$ cat src/rtl/shift_sequencer.sv
// shift_sequencer: turns one shift request into a run of single-step Mic-1 shifter
// operations (SRA by 1 or SLL by 8). Optional macro SHIFT_SEQ_EARLY_EN ends SRA early.
module shift_sequencer #(
    parameter int DATA_W = 32,
    parameter int AMT_W  = 5
) (
    input  logic              clk,
    input  logic              rst,
    input  logic              start,
    input  logic              op,
    input  logic [AMT_W-1:0]  amount,
    input  logic [DATA_W-1:0] operand,
    output logic              busy,
    output logic              done,
    output logic [DATA_W-1:0] result,
    output logic [DATA_W-1:0] sh_in,
    output logic [1:0]        sh_set,
    input  logic [DATA_W-1:0] sh_out
);

    typedef enum logic [1:0] {
        ST_IDLE = 2'd0,
        ST_RUN  = 2'd1,
        ST_DONE = 2'd2
    } state_t;

    localparam logic [1:0]       SET_PASS = 2'b00;
    localparam logic [1:0]       SET_SRA1 = 2'b10;
    localparam logic [1:0]       SET_SLL8 = 2'b01;
    localparam logic             OP_SRA   = 1'b0;
    localparam logic [AMT_W-1:0] CNT_ONE  = {{(AMT_W-1){1'b0}}, 1'b1};

    state_t            state_q, state_d;
    logic [DATA_W-1:0] acc_q, acc_d;
    logic [DATA_W-1:0] result_q, result_d;
    logic [AMT_W-1:0]  cnt_q, cnt_d;
    logic              op_q, op_d;
    logic              accept;
    logic              early_stop;

    // SLL8 only honours the two low amount bits; more than three byte shifts is meaningless.
    function automatic logic [AMT_W-1:0] load_count(input logic o, input logic [AMT_W-1:0] a);
        logic [AMT_W-1:0] c;
        c = a;
        if (o != OP_SRA) begin
            c = {{(AMT_W-2){1'b0}}, a[1:0]};
        end
        return c;
    endfunction

`ifdef SHIFT_SEQ_EARLY_EN
    // Further SRA steps cannot change an all-zeros or all-ones accumulator.
    assign early_stop = (op_q == OP_SRA) && ((acc_q == '0) || (acc_q == '1));
`else
    assign early_stop = 1'b0;
`endif

    always_comb begin
        state_d  = state_q;
        acc_d    = acc_q;
        cnt_d    = cnt_q;
        op_d     = op_q;
        result_d = result_q;
        sh_set   = SET_PASS;
        accept   = start && (state_q != ST_RUN);

        case (state_q)
            ST_RUN: begin
                if (early_stop) begin
                    cnt_d   = '0;
                    state_d = ST_DONE;
                end else begin
                    sh_set = (op_q == OP_SRA) ? SET_SRA1 : SET_SLL8;
                    acc_d  = sh_out;
                    cnt_d  = cnt_q - CNT_ONE;
                    if (cnt_q == CNT_ONE) begin
                        state_d = ST_DONE;
                    end
                end
            end
            ST_DONE: state_d = ST_IDLE;
            default: state_d = state_q;
        endcase

        if (accept) begin
            acc_d   = operand;
            op_d    = op;
            cnt_d   = load_count(op, amount);
            state_d = (cnt_d == '0) ? ST_DONE : ST_RUN;
        end

        // Result is captured on the way into DONE so it survives a back-to-back accept.
        if (state_d == ST_DONE) begin
            result_d = acc_d;
        end
    end

    always_ff @(posedge clk) begin
        if (rst) begin
            state_q  <= ST_IDLE;
            acc_q    <= '0;
            cnt_q    <= '0;
            op_q     <= 1'b0;
            result_q <= '0;
        end else begin
            state_q  <= state_d;
            acc_q    <= acc_d;
            cnt_q    <= cnt_d;
            op_q     <= op_d;
            result_q <= result_d;
        end
    end

    assign busy   = (state_q == ST_RUN);
    assign done   = (state_q == ST_DONE);
    assign result = result_q;
    assign sh_in  = acc_q;

endmodule

$ cat config.mk
export PLATFORM = ihp-sg13g2
export DESIGN_NAME = shift_sequencer
export DESIGN_NICKNAME = d
export VERILOG_FILES = /design/src/rtl/shift_sequencer.sv
export SDC_FILE = /design/constraint.sdc
export NUM_CORES = 1
export LEC_CHECK = 0
export BUFFER_PORTS_ARGS = -buffer_cell sg13g2_buf_2
export CAP_MARGIN = 5
export CELL_PAD_IN_SITES_DETAIL_PLACEMENT = 1
export CELL_PAD_IN_SITES_GLOBAL_PLACEMENT = 1
export CORE_MARGIN = 20
export CORE_UTILIZATION = 43
export CTS_BUF_LIST = sg13g2_buf_4 sg13g2_buf_8 sg13g2_buf_16
export DETAILED_ROUTE_END_ITERATION = 6
export PLACE_DENSITY = 0.95
export SKIP_CTS_REPAIR_TIMING = 1
export SLEW_MARGIN = 20
export SYNTH_ARGS = -nofsm -noshare
export SYNTH_HDL_FRONTEND = slang
export SYNTH_SLANG_ARGS = --single-unit
$ cat constraint.sdc
create_clock -name clk -period 2.23 [get_ports clk]
set_clock_uncertainty 0.15 [all_clocks]
set_input_delay 0.446 -clock clk [delete_from_list [all_inputs] [get_ports clk]]
set_output_delay 0.446 -clock clk [all_outputs]
set_load 0.02 [all_outputs]
$ cat ihp-sg13g2_excerpts/config.mk
# Excerpt of ihp-sg13g2/config.mk
# The design's config.mk overrides what is set with ?=.
export DONT_USE_CELLS += \
sg13g2_lgcp_1 \
sg13g2_sighold \
sg13g2_slgcp_1 \
sg13g2_dfrbp_2
export IO_PLACER_V ?= Metal2
export IO_PLACER_H ?= Metal3
export CORE_MARGIN ?= 17.5
export PLACE_DENSITY ?= 0.65
export MIN_ROUTING_LAYER    ?= Metal2
export MAX_ROUTING_LAYER    ?= Metal5
$ cat ihp-sg13g2_excerpts/tech.lef
# Excerpt of ihp-sg13g2/lef/sg13g2_tech.lef
LAYER Metal1
  TYPE ROUTING ;
  DIRECTION HORIZONTAL ;
  PITCH 0.42 ;
  WIDTH 0.16 ;
END Metal1
LAYER Metal2
  TYPE ROUTING ;
  DIRECTION VERTICAL ;
  PITCH 0.48 ;
  WIDTH 0.20 ;
END Metal2
LAYER Metal3
  TYPE ROUTING ;
  DIRECTION HORIZONTAL ;
  PITCH 0.42 ;
  WIDTH 0.20 ;
END Metal3
LAYER Metal4
  TYPE ROUTING ;
  DIRECTION VERTICAL ;
  PITCH 0.48 ;
  WIDTH 0.20 ;
END Metal4
LAYER Metal5
  TYPE ROUTING ;
  DIRECTION HORIZONTAL ;
  PITCH 0.42 ;
  WIDTH 0.20 ;
END Metal5
# Excerpt of ihp-sg13g2/lef/sg13g2_stdcell.lef
SITE CoreSite
  CLASS CORE ;
  SIZE 0.48 BY 3.78 ;
END CoreSite
$ cat ihp-sg13g2_excerpts/setRC.tcl
# Excerpt of ihp-sg13g2/setRC.tcl
# kohm/um and pF/um, for estimates until the routed wires are extracted.
set_layer_rc -layer Metal2 -resistance 2.53519E-03 -capacitance 1.69121E-04
set_layer_rc -layer Metal3 -resistance 1.54329E-03 -capacitance 1.82832E-04
set_layer_rc -layer Metal4 -resistance 6.31424E-04 -capacitance 1.66454E-04
set_layer_rc -layer Metal5 -resistance 6.84051E-04 -capacitance 8.57431E-05
set_wire_rc -signal -resistance 2.07259E-03 -capacitance 1.73072E-04
set_wire_rc -clock -resistance 2.48603E-03 -capacitance 1.44812E-04
$ cat ihp-sg13g2_excerpts/cells.lib
/* Parts of the Liberty data used for synthesis and timing (excerpt, values as in the source). It
   holds, for a selection of cell families, the type with the most instances after synthesis of the
   first run. It also covers part of the worst setup path after synthesis of the first run. Delay
   tables are given for some arcs of that path. Where several tables fit an arc's edges, the slowest
   sets its delay; tables that set no delay on this path are left out. Other cells, attributes and
   tables are omitted. */
/* ihp-sg13g2/lib/sg13g2_stdcell_typ_1p20V_25C.lib */
library (sg13g2_stdcell_typ_1p20V_25C) {
  delay_model : table_lookup;
  capacitive_load_unit (1,pf);
  leakage_power_unit : "1pW";
  time_unit : "1ns";
  voltage_unit : "1V";
  nom_temperature : 25;
  nom_voltage : 1.2;
  operating_conditions (sg13g2_stdcell_typ_1p20V_25C) {
    process : 1;
    temperature : 25;
    voltage : 1.2;
  }
  lu_table_template (TIMING_DELAY_7x7ds1) {
    variable_1 : input_net_transition;
    variable_2 : total_output_net_capacitance;
  }
  cell (sg13g2_a21oi_2) {
    area : 14.5152;
    pin (Y) {
      direction : "output";
      function : "!((A1*A2)+B1)";
      max_capacitance : 0.6;
      timing () {
        related_pin : "A2";
        timing_sense : negative_unate;
        timing_type : combinational;
        cell_fall (TIMING_DELAY_7x7ds1) {
          index_1 ("0.0186, 0.0966, 0.174, 0.3294, 0.6408, 1.263, 2.5074");
          index_2 ("0.001, 0.0468, 0.078, 0.1296, 0.216, 0.36, 0.6");
          values ( \
            "0.0407251, 0.137925, 0.202065, 0.307787, 0.48467, 0.778815, 1.269", \
            "0.0687005, 0.175312, 0.239961, 0.345859, 0.522582, 0.817359, 1.30722", \
            "0.0866366, 0.20758, 0.274904, 0.381935, 0.558917, 0.853367, 1.34405", \
            "0.11129, 0.26087, 0.336004, 0.449969, 0.630277, 0.925324, 1.41572", \
            "0.144108, 0.344108, 0.436008, 0.566609, 0.763178, 1.06845, 1.56157", \
            "0.187736, 0.467709, 0.587161, 0.751876, 0.984449, 1.32542, 1.84446", \
            "0.247789, 0.635837, 0.80511, 1.02643, 1.32488, 1.7403, 2.3329" \
          );
        }
      }
    }
    pin (A1) {
      direction : "input";
      capacitance : 0.00581304;
    }
    pin (A2) {
      direction : "input";
      capacitance : 0.00608028;
    }
    pin (B1) {
      direction : "input";
      capacitance : 0.00564011;
    }
  }
  cell (sg13g2_buf_1) {
    area : 7.2576;
    cell_leakage_power : 110.317;
    pin (X) {
      direction : "output";
      function : "A";
      max_capacitance : 0.3;
    }
    pin (A) {
      direction : "input";
      capacitance : 0.00226339;
    }
  }
  cell (sg13g2_dfrbpq_1) {
    area : 48.9888;
    cell_leakage_power : 510.516;
    pin (Q) {
      direction : "output";
      function : "IQ";
      max_capacitance : 0.3;
    }
    pin (CLK) {
      direction : "input";
      capacitance : 0.00276968;
    }
    pin (D) {
      direction : "input";
      capacitance : 0.00141962;
    }
    pin (RESET_B) {
      direction : "input";
      capacitance : 0.00508666;
    }
    ff (IQ,IQN) {
      clear : "RESET_B'";
      clocked_on : "CLK";
      next_state : "D";
    }
  }
  cell (sg13g2_mux2_1) {
    area : 18.144;
    cell_leakage_power : 246.339;
    pin (X) {
      direction : "output";
      function : "(!S*A0)+(S*A1)";
      max_capacitance : 0.3;
      timing () {
        related_pin : "S";
        timing_sense : negative_unate;
        timing_type : combinational;
        when : "(A0 * !A1)";
        cell_rise (TIMING_DELAY_7x7ds1) {
          index_1 ("0.0186, 0.0966, 0.174, 0.3294, 0.6408, 1.263, 2.5074");
          index_2 ("0.001, 0.0234, 0.039, 0.0648, 0.108, 0.18, 0.3");
          values ( \
            "0.115562, 0.184804, 0.228487, 0.300162, 0.420002, 0.619189, 0.950864", \
            "0.148863, 0.218209, 0.261906, 0.333675, 0.453421, 0.652689, 0.984593", \
            "0.169573, 0.238893, 0.282511, 0.354227, 0.473924, 0.673092, 1.00505", \
            "0.198968, 0.268352, 0.312032, 0.383808, 0.503451, 0.702602, 1.03451", \
            "0.239616, 0.309238, 0.352924, 0.424786, 0.544443, 0.743686, 1.07545", \
            "0.291374, 0.361519, 0.405289, 0.477068, 0.596893, 0.796155, 1.12786", \
            "0.354329, 0.426147, 0.46997, 0.541779, 0.661602, 0.861093, 1.19323" \
          );
        }
      }
    }
    pin (A0) {
      direction : "input";
      capacitance : 0.00278055;
    }
    pin (A1) {
      direction : "input";
      capacitance : 0.00288461;
    }
    pin (S) {
      direction : "input";
      capacitance : 0.00505031;
    }
  }
  cell (sg13g2_nor2_1) {
    area : 7.2576;
    cell_leakage_power : 82.9235;
    pin (Y) {
      direction : "output";
      function : "!(A+B)";
      max_capacitance : 0.3;
    }
    pin (A) {
      direction : "input";
      capacitance : 0.00304068;
    }
    pin (B) {
      direction : "input";
      capacitance : 0.00291906;
    }
  }
}
==> Word-level counts from Yosys, hierarchy flattened <==
Index checks and enable logic that the tools add are counted.
{ "word_totals": {"ff_bits": 72, "latch_bits": 0, "ram_bits": 0, "romBits": 0, "input_bits": 73, "output_inout_bits": 68, "wordCells": 26, "mem_count": 0} }
{ "op_classes": {"add_sub_neg": 1, "multipliers": 0, "div_mod_pow": 0, "n_lt_le_gt_ge": 0, "eq_ne": 5, "shift": 0, "mux": 12, "bitwise": 0, "n_reduce_logical": 3} }
{ "ops": {"columns": ["op", "count"], "rows": [
  ["32-bit two-way mux", 2],
  ["5-bit two-way mux", 4],
  ["2-bit two-way mux", 5],
  ["5-bit by 1-bit equality test with 1-bit output (second input constant)", 1],
  ["5-bit logical NOT", 1],
  ["5-bit by 1-bit subtractor with 5-bit output (second input constant)", 1],
  ["2-bit equality test (second input constant)", 2],
  ["2-bit case mux with 2 select lines", 1],
  ["2-bit by 1-bit equality test with 1-bit output (second input constant)", 1],
  ["2-bit by 1-bit != test with 1-bit output (second input constant)", 1],
  ["2-bit nonzero test", 1],
  ["1-bit logical AND", 1]
]} }

==> Longest topological paths before layout <==
Gate-level depths: netlist of the first run.
{ "logic_depth": {"word_depth": 7, "mapped_depth": 7, "ltp_nobuf": 5} }

==> Worst setup path before layout of the first run <==
Ideal clock, no wire load.
{ "synth_timing": {"kind": "input to register", "start": "in start", "end": "reg result_q[10] (netlist: result[10])", "setup_time_ns": 0.118, "t_arrival_ns": 1.137, "t_required_ns": 1.962, "slack_ns": 0.825, "cell_stages": 6, "path_buffers": 2, "path_cell_list": "buf_4 nand2b_1 nor3_2 a21oi_2 buf_8 mux2_1"} }
{ "synth_between": {"elab_chain_len": 3, "word_cells_on_any_way": 4, "cone_classes": "1 x eq/ne; 2 x mux; 1 x reduce/logical"} }
{ "synth_rtl": {"columns": ["item", "line", "rtl"], "rows": [
  ["from (decl)", "9", "input logic start,"],
  ["1-bit logical AND *", "65", "accept = start && (state_q != ST_RUN);"],
  ["2-bit two-way mux", "85", "if (accept) begin"],
  ["2-bit equality test", "93", "if (state_d == ST_DONE) begin"],
  ["to (signal assigned)", "110", "result_q <= result_d;"],
  ["to (decl)", "35", "logic [DATA_W-1:0] result_q, result_d;"]
]} }
Mark *: on every way between the ends. The rest lies on a longest branch, timed or not.
A chain may end at the register's enable or synchronous reset.

==> Final worst setup path of the first run <==
{ "layout_timing": {"start": "reg state_q[0]", "end": "out sh_set[0]"} }
{ "layout_between": {"elab_chain_len": 2} }
{ "layout_rtl": {"columns": ["item", "line", "rtl"], "rows": [
  ["from (decl)", "33", "state_t state_q, state_d;"],
  ["from (signal assigned)", "106", "state_q <= state_d;"],
  ["2-bit by 1-bit equality test with 1-bit output", "67", "case (state_q)"],
  ["2-bit two-way mux", "67", null],
  ["to (decl)", "17", "output logic [1:0] sh_set,"]
]} }
No other way between the ends.

==> The excerpt's cells in the synthesized netlist of the first run <==
{ "synth_cells_by_type": {"columns": ["lib_cell", "count", "total_area_um2"], "rows": [
  ["dfrbpq_1", 72, 3527.2],
  ["nor2_1", 71, 515.3],
  ["mux2_1", 66, 1197.5],
  ["buf_1", 13, 94.3],
  ["a21oi_2", 1, 14.5],
  ["types not in the excerpt (20)", 116, 1137.6],
  ["all cells", 339, 6486.4]
]} }

==> Slew, load and delay along the worst setup path after synthesis of the first run <==
Ideal clock, no wire load.
{ "synth_launch": {"kind": "input to register", "port_arrival_ns": 0.4460} }
{ "synth_path_arcs": {"columns": ["lib_cell", "arc", "edges", "in_slew_ns", "load_cap_pF", "cell_delay_ns", "t_out_ns"], "rows": [
  ["buf_4", "A->X", "rise->rise", 0.0000, 0.0417, 0.0940, 0.5400],
  ["nand2b_1", "B->Y", "rise->fall", 0.0572, 0.0083, 0.0820, 0.6221],
  ["nor3_2", "C->Y", "fall->rise", 0.0646, 0.0093, 0.0980, 0.7201],
  ["a21oi_2", "A2->Y", "rise->fall", 0.1000, 0.0403, 0.1614, 0.8816],
  ["buf_8", "A->X", "fall->fall", 0.1359, 0.0500, 0.1306, 1.0122],
  ["mux2_1", "S->X", "fall->rise", 0.0381, 0.0014, 0.1251, 1.1373]
]} }
{ "synth_path_end": {"t_arrival_ns": 1.1373, "t_required_ns": 1.9619, "slack_ns": 0.8246} }

==> results of run 1 <==
-- placed cells by master, fill, tap and decap left out, types with 2 or more instances in the layout --
master and count:
a21oi_1 7, a221oi_1 2, and2_1 3, buf_1 33
buf_16 16, buf_2 143, dfrbpq_1 72, inv_1 10
mux2_1 66, nand2_1 4, nand2b_1 3, nand3_1 2
nor2_1 71, nor2b_1 35, nor3_1 35, o21ai_1 5
or2_1 2, tiehi 72
-- synthesized netlist by cell type --
cell type  instances  area [sq um]
a21oi_1            7          63.5
a21oi_2            1          14.5
a221oi_1           2          29.0
a22oi_1            1          10.8
and2_1             3          27.2
and4_1             1          14.5
buf_1             13          94.3
buf_2              5          45.4
buf_4              1          14.5
buf_8              4          94.3
dfrbpq_1          72          3530
inv_1              2          10.9
inv_8              1          18.1
mux2_1            66          1200
nand2_1            4          29.0
nand2b_1           3          27.2
nand3_1            2          18.1
nor2_1            71           515
nor2b_1           35           318
nor3_1            35           318
nor3_2             1          16.3
o21ai_1            5          45.4
or2_1              2          18.1
or3_1              1          12.7
tiehi              1          7.26
-- cell type report --
cell class | instances | share of cell area (%)
tie cells | 72 | 5.76
multi-input cells | 240 | 29.5
inverters | 3 | 0.320
repair buffers | 176 | 16.9
flip-flops and latches | 72 | 38.9
clock inverters | 8 | 0.480
clock buffers | 17 | 8.16
-- logic make-up (layout without fill, tap and decap cells) --
group                  Yosys count  in the layout  synth area share [%]
and+or+nand+nor                158            158                  20.3
muxes                           66             66                  18.5
AOI/OAI and AO/OA               16             16                  2.52
DFF                             72             72                  54.4
other                            1             72                 0.112
buffers and inverters           26            204                  4.28
-- final timing paths --
check | start | end | slack, ps | cells past startpoint
hold reg to reg | cnt_q[4] | cnt_q[4] | 200 | 2
hold / removal | sh_out[29] | sh_in[29] | 40 | 3
setup reg to reg | state_q[0] | result[21] | 510 | 7
setup / recovery | state_q[0] | sh_set[0] | 170 | 5
-- flip-flops by register name, indices dropped and copies added, names as in the netlist --
register,count
result,32
sh_in,32
state_q,2
cnt_q,5
op_q,1
-- routing by layer --
| layer | vias to the layer above | routed length, microns |
|---|---|---|
| Metal2 | 1439 | 9690 |
| Metal4 | 0 | 325 |
| Metal3 | 42 | 7540 |
| Metal1 | 1623 | - |
| Metal5 | - | 0 |
-- worst reg2reg max path: stages, from the launching register on --
cell      delay [ps]
dfrbpq_1         220
nand2b_1         270
inv_8             70
buf_2            140
nor3_2            70
a21oi_2          210
buf_1            260
mux2_1           200
-- metrics by stage --
step	instance area, sq um	hold slack [ps]	power [mW]	setup slack (ps)	util, %
2_1_floorplan	7000	145	2.17	825	-
3_3_place_gp	8290	167	2.32	539	57.8
3_5_place_dp	8290	184	2.34	485	57.8
4_1_cts	9070	32.1	3.90	147	63.3
5_1_grt	9070	10.1	4.01	48.3	63.3
6_report	9070	41.1	3.88	166	63.3
-- power by group through the flow --
stage	Sequential (mW)	Combinational [mW]	Clock, mW
floorplan	1.95	0.216	0
global placement	1.91	0.408	0
detailed placement	1.91	0.424	0
CTS	1.90	0.432	1.57
global route	1.90	0.471	1.63
finish	1.90	0.433	1.55
==> results.yml, run 1 <==
final_layout:
  layout.cells.non_filler: 588
  layout.filler_cells: 956
  antenna-diode-count: 0
  layout-drive-gt1-share_pct: 27.7
  areaGrowthSynthToFinish_pct: 39.9
  seq_area_sq_um: 3530
  num-nets-final: 655
  multi_input_comb_area_sq_um: 2670
global_routing:
  gr-max-usage-layer: "Metal2"
  gr-total-overflow: 0
  metal3_usage_pct: 13.7
  grtUsagemetal2_pct: 23.7
  number_of_global_route_vias_before_repair: 3443
  global_route.usage.total_pct: 9.06
  number_of_antenna_violations_at_the_first_check_in_global_routing: 0
  globalRoutemetal4Util_pct: 0.0864
  largest_net_degree_at_the_start_of_global_routing: 17
  grt_first_pass_wirelength_microns: 25900
route:
  wl_per_cell_microns: 29.9
  drtIter0Drc: 150
  total_via_count_after_detailed_routing: 3104
  totalWireLength_microns: 17600
  route.antenna.remaining_nets: 0
  drt_first_pass_iters: 4
  remaining_drc_errors: 0
  vias_per_cell: 5.28
outcome:
  failed_checks: "max-fanout violations"
  status: "finished with violations"
critical_path:
  critical_path.max_stage_delay_ps: 270
  critical_path.top_delay_family: "simple AND/OR/NAND/NOR gates"
  crit_required_ps: 1630
  worst_ep_arrival_time_ps: 1470
  cp.buffers_inverters: 3
  cp_cell_sequence: "nand2b_1, inv_8, buf_1, and2_1, buf_2"
  worst_setup_path_start_kind: "flip-flop"
  crit_path_capture_type: "output pin"
  timing_worst_setup_path_type: "flip-flop to output pin"
  critPathSlowestCell: "nand2b_1"
  timing.critical_path.fanout_max: 8
die:
  num_ports: 141
  core_region_area_sq_um: 14300
  tapcell.inserted: 0
  floorplan.initialDensity_pct: 45.2
  rows: 31
  die-width_microns: 163
  die_outline_area_sq_um: 26500
  die_h_microns: 163
clocking:
  cts_max_level: 4
  max-clock-path-buffers: 2
  worst_skew_pair.late_latency_ps: 460
  clock_sink_count: 72
  ctsRootBufferMaster: "buf_4"
  cts_tree: "done"
  numCtsBuffers: 17
  clk_pin_slew_worst_paths_ps: 40
timing:
  relSlewSlack_pct: 86.8
  finalSetupViolations: 0
  worst-slew-pin-transition_ps: 331
  totalNegativeSetupSlack_ps: 0
  finalCritPeriodShare_pct: 92.6
  hold_viol_final: 0
  post-route-min-period_ps: 2060
  fanout_violations: 1
  timing.fmax_mhz: 484
  unrepaired_setup_endpoints_after_global_routing: "no"
  timing_max_transition_violations_final: 0
synthesis:
  synth_area_per_cell_sq_um: 19.1
  yosys_register_bits: 72
  syn-instance-count: 339
  yosys_warnings: 1
  synthesis.area_sq_um: 6490
  yosys.cell_types.count: 25
  sequential_element_share_of_the_synthesized_area_pct: 54.4
pwr:
  power.internal_mw: 3.16
  power_switching_share_pct: 18.5
  clock_power_share_pct: 40.0
  vdd.ir_drop.worst_mv: 6.29
  pwr-share-seq_pct: 48.9
  power.leakage_nw: 325
  comb_power_share_pct: 11.2
  total_switching_power_uw: 717
  pwr_density_cell_nw_per_um2: 427
hold_path:
  hold_path_class: "input pin to flip-flop"
placed_design:
  dp_cells: 563
  port_buffers: 140
  hpwl_microns: 13800
  gp_routability_congestion: 0.563
flow_run:
  max_cap_viol_count: 0
Power figures use the tool's default switching activity.
==> run 2, diff against run 1 <==
CORE_ASPECT_RATIO = 0.75   (was unset)
==> results.yml, run 2 (synthesis results as in run 1) <==
outcome:
  status: "finished with violations"
  failed_checks: "max-fanout violations"
flow_run:
  max_cap_viol_count: 0
route:
  total_via_count_after_detailed_routing: 3107
  wl_per_cell_microns: 29.9
  wire_length_on_metal4_microns: 399
  detailroute.wirelength.metal3_microns: 6980
  dr.max_layer_used: "Metal4"
  route.antenna.remaining_nets: 0
  drtIter0Drc: 180
  totalWireLength_microns: 17500
  drt_first_pass_iters: 4
  metal2Wirelength_microns: 10100
  vias_per_cell: 5.30
  remaining_drc_errors: 0
timing:
  timing.fmax_mhz: 540
  finalSetupViolations: 0
  worst-slew-pin-transition_ps: 271
  fanout_violations: 1
  totalNegativeSetupSlack_ps: 0
  post-route-min-period_ps: 1850
  finalCritPeriodShare_pct: 83.0
  hold_viol_final: 0
  relSlewSlack_pct: 89.2
  timing.hold.ws_ps: 185
  postLayoutSetupSlackWorst_ps: 379
  unrepaired_setup_endpoints_after_global_routing: "no"
  timing_max_transition_violations_final: 0
die:
  die_outline_area_sq_um: 26600
  floorplan.initialDensity_pct: 44.9
  core_region_area_sq_um: 14500
  die-width_microns: 182
  rows: 27
  tapcell.inserted: 0
  num_ports: 141
  die_h_microns: 146
pwr:
  vdd.ir_drop.worst_mv: 5.83
  pwr_density_cell_nw_per_um2: 424
  power.leakage_nw: 338
global_routing:
  gr-total-overflow: 0
  number_of_global_route_vias_before_repair: 3477
  largest_net_degree_at_the_start_of_global_routing: 17
  grt_first_pass_wirelength_microns: 26400
  global_route.usage.total_pct: 8.90
  number_of_antenna_violations_at_the_first_check_in_global_routing: 0
final_layout:
  final_common_cell: "buf_2"
  areaGrowthSynthToFinish_pct: 40.0
  final_cell_mix: "buf_2, dfrbpq_1, tiehi"
  num-nets-final: 653
  layout.cells.non_filler: 586
  stdcell_area_sq_um: 9080
  antenna-diode-count: 0
  layout-drive-gt1-share_pct: 28.2
hold_path:
  hold_path_class: "flip-flop to flip-flop"
  worst_hold_startpoint: "op_q"
  hold_path_end: "op_q"
  min_delay_path_depth: 2
critical_path:
  cp.buffers_inverters: 4
  critical_path.max_stage_delay_ps: 210
  worst_ep_arrival_time_ps: 1260
  worst_setup_path_start_kind: "flip-flop"
  timing.critical_path.mode_cell: "buf_1"
  crit_path_capture_type: "output pin"
  timing.critical_path.fanout_max: 7
  r2r_startpoint: "state_q[0]"
  crit_required_ps: 1630
  cp_cell_sequence: "nand2b_1, inv_8, buf_1, buf_1, and2_1, buf_2"
  critPathSlowestCell: "dfrbpq_1"
  timing_worst_setup_path_type: "flip-flop to output pin"
  r2r-end: "result[20]"
  reg2reg_setup_slack_ps: 400
  reg2reg_depth: 9
  critical_path.top_delay_family: "buffers and inverters"
placed_design:
  dp_cells: 561
  gp_routability_congestion: 0.572
  port_buffers: 140
  placedInstanceArea_sq_um: 8290
  placement.setup.worst_slack_ps: 400
  hpwl_microns: 13600
clocking:
  max-clock-path-buffers: 2
  cts_tree: "done"
  clock_sink_count: 72
  clk_pin_slew_worst_paths_ps: 30
  ctsRootBufferMaster: "buf_8"
  cts_max_level: 4
  worst_skew_pair.late_latency_ps: 290
  numCtsBuffers: 17
run 2: cell count changes in the layout (fill, tap and decap cells not counted), sizes merged:
cell,before,now
buf,193,191
run 2: layer usage:
layer   up-vias  global-route usage [%]
Metal1     1615                       -
Metal2     1429                    24.5
Metal3       63                    12.5
Metal4        0                       0
Metal5        -                       0
run 2: report_power, final:
part           total [mW]  internal (mW)  switching (mW)
clock network        1.53           1.08           0.443
logic               0.428          0.193           0.235
registers            1.90           1.86          0.0364
total                3.85           3.14           0.714
run 2: worst max-delay path by stage:
stage | start | endpoint | cells after the start | slack [ps]
3_5_place_dp | start | result[26] | 8 | 400
6_report | state_q[0] | sh_set[0] | 6 | 380
3_3_place_gp | start | result[21] | 8 | 480
5_1_grt | state_q[0] | result[20] | 9 | 270
2_1_floorplan | start | result[10] | 6 | 820
4_1_cts | state_q[0] | sh_set[0] | 6 | 370
run 2: layout make-up:
cell class	count	area [sq um]
multi-input cells	240	2670
fillers	949	5370
flip-flops and latches	72	3530
clock inverters	8	43.5
clock buffers	17	749
tie cells	72	523
repair buffers	174	1540
inverters	3	29.0
run 2: through the flow:
step	power (mW)	utilization (%)
3_3_place_gp	2.32	57.4
6_report	3.85	62.8
2_1_floorplan	2.17	-
5_1_grt	3.98	62.8
4_1_cts	3.88	62.8
3_5_place_dp	2.33	57.4
run 2: worst min-delay path, cell delays in order (launching register included):
cell and delay (ps):
dfrbpq_1 190, o21ai_1 50, a21oi_1 60
==> run 3, diff against run 2 <==
CORE_UTILIZATION = 36   (was 43)
PLACE_DENSITY = 0.87   (was 0.95)
clock period = 1.7 ns   (was 2.23 ns; I/O delays follow)
==> results.yml, run 3 (synthesis results as in run 1) <==
critical_path:
  timing_worst_setup_path_type: "flip-flop to output pin"
  cp.buffers_inverters: 3
  critical_path.max_stage_delay_ps: 230
  timing.critical_path.fanout_max: 7
  crit_required_ps: 1210
  critical_path.top_delay_family: "buffers and inverters"
  crit_path_capture_type: "output pin"
  cp_cell_sequence: "nand2b_2, inv_8, buf_1, and2_1, buf_2"
  worst_setup_path_start_kind: "flip-flop"
  worst_ep_arrival_time_ps: 1100
  critPathSlowestCell: "dfrbpq_1"
clocking:
  worst_skew_pair.late_latency_ps: 290
  numCtsBuffers: 17
  clk_pin_slew_worst_paths_ps: 30
  clock_sink_count: 72
  cts_tree: "done"
  cts_max_level: 4
  ctsRootBufferMaster: "buf_8"
  max-clock-path-buffers: 2
hold_path:
  hold_path_class: "input pin to flip-flop"
outcome:
  failed_checks: "max-fanout violations"
  status: "finished with violations"
final_layout:
  antenna-diode-count: 0
  layout-drive-gt1-share_pct: 28.6
  final_core_util_pct: 52.1
  areaGrowthSynthToFinish_pct: 40.7
  final_cell_mix: "buf_2, dfrbpq_1, tiehi"
  final_common_cell: "buf_2"
  num-nets-final: 658
die:
  die-width_microns: 195
  floorplan.initialDensity_pct: 37.0
  tapcell.inserted: 0
  die_outline_area_sq_um: 30500
  rows: 30
  die_h_microns: 156
  num_ports: 141
  core_region_area_sq_um: 17500
timing:
  finalCritPeriodShare_pct: 93.5
  worst-slew-pin-transition_ps: 295
  post-route-min-period_ps: 1590
  unrepaired_setup_endpoints_after_global_routing: "no"
  finalSetupViolations: 0
  hold_viol_final: 0
  timing.fmax_mhz: 629
  relSlewSlack_pct: 88.2
  fanout_violations: 1
  timing_max_transition_violations_final: 0
route:
  wl_per_cell_microns: 27.9
  totalWireLength_microns: 16500
  drt_first_pass_iters: 4
  vias_per_cell: 5.05
  remaining_drc_errors: 0
  route.antenna.remaining_nets: 0
  drtIter0Drc: 126
  total_via_count_after_detailed_routing: 2984
global_routing:
  gr-total-overflow: 0
  grt_first_pass_wirelength_microns: 25100
  number_of_antenna_violations_at_the_first_check_in_global_routing: 0
  largest_net_degree_at_the_start_of_global_routing: 17
  number_of_global_route_vias_before_repair: 3401
  global_route.usage.total_pct: 7.31
pwr:
  vdd.ir_drop.worst_mv: 16.5
  pwr_density_cell_nw_per_um2: 554
  power.leakage_nw: 528
  post-layout-total-power_mw: 5.06
placed_design:
  port_buffers: 140
  hpwl_microns: 13600
  gp_routability_congestion: 0.597
flow_run:
  max_cap_viol_count: 0
==> run 3: cell types whose count changed in the layout (fill, tap and decap cells not counted), sizes merged <==
cell,change
buf,+5
==> run 3: per-stage QoR <==
stage	setup WS [ps]	instance area (sq um)	instances	TNS, ps	hold slack, ps
2_1_floorplan	401	7000	410	0	145
3_5_place_dp	81.9	8330	566	0	172
4_1_cts	-9.62	9120	591	-9.62	80.0
5_1_grt	31.6	9120	591	0	84.0
6_report	111	9120	591	0	92.8
3_3_place_gp	175	8330	566	0	162
==> run 3: final timing paths <==
path,start,endpoint,slack [ps],cells after the start
max,state_q[0],sh_set[0],110,5
min,rst,sh_in[31],90,2
max reg2reg,state_q[0],result[23],170,7
min reg2reg,op_q,op_q,170,2
==> run 3: power by group <==
part	switching [mW]	internal (mW)	total, mW
logic	0.300	0.256	0.556
clock network	0.590	1.42	2.01
registers	0.0467	2.45	2.49
total	0.936	4.12	5.06
==> run 3: area by class of cell <==
type                    instances  area, sq um
inverters                       3         29.0
tie cells                      72          523
fillers                      1201         8400
clock inverters                 8         43.5
clock buffers                  17          749
flip-flops and latches         72         3530
repair buffers                179         1570
multi-input cells             240         2680
==> run 3: per-layer routing <==
layer	share of wire, %	wire length [microns]	vias up	GRT usage [%]
Metal1	-	-	1626	-
Metal2	57	9410	1338	19.0
Metal3	42	6980	20	11.3
Metal4	0.61	101	0	0
Metal5	0	0	-	0
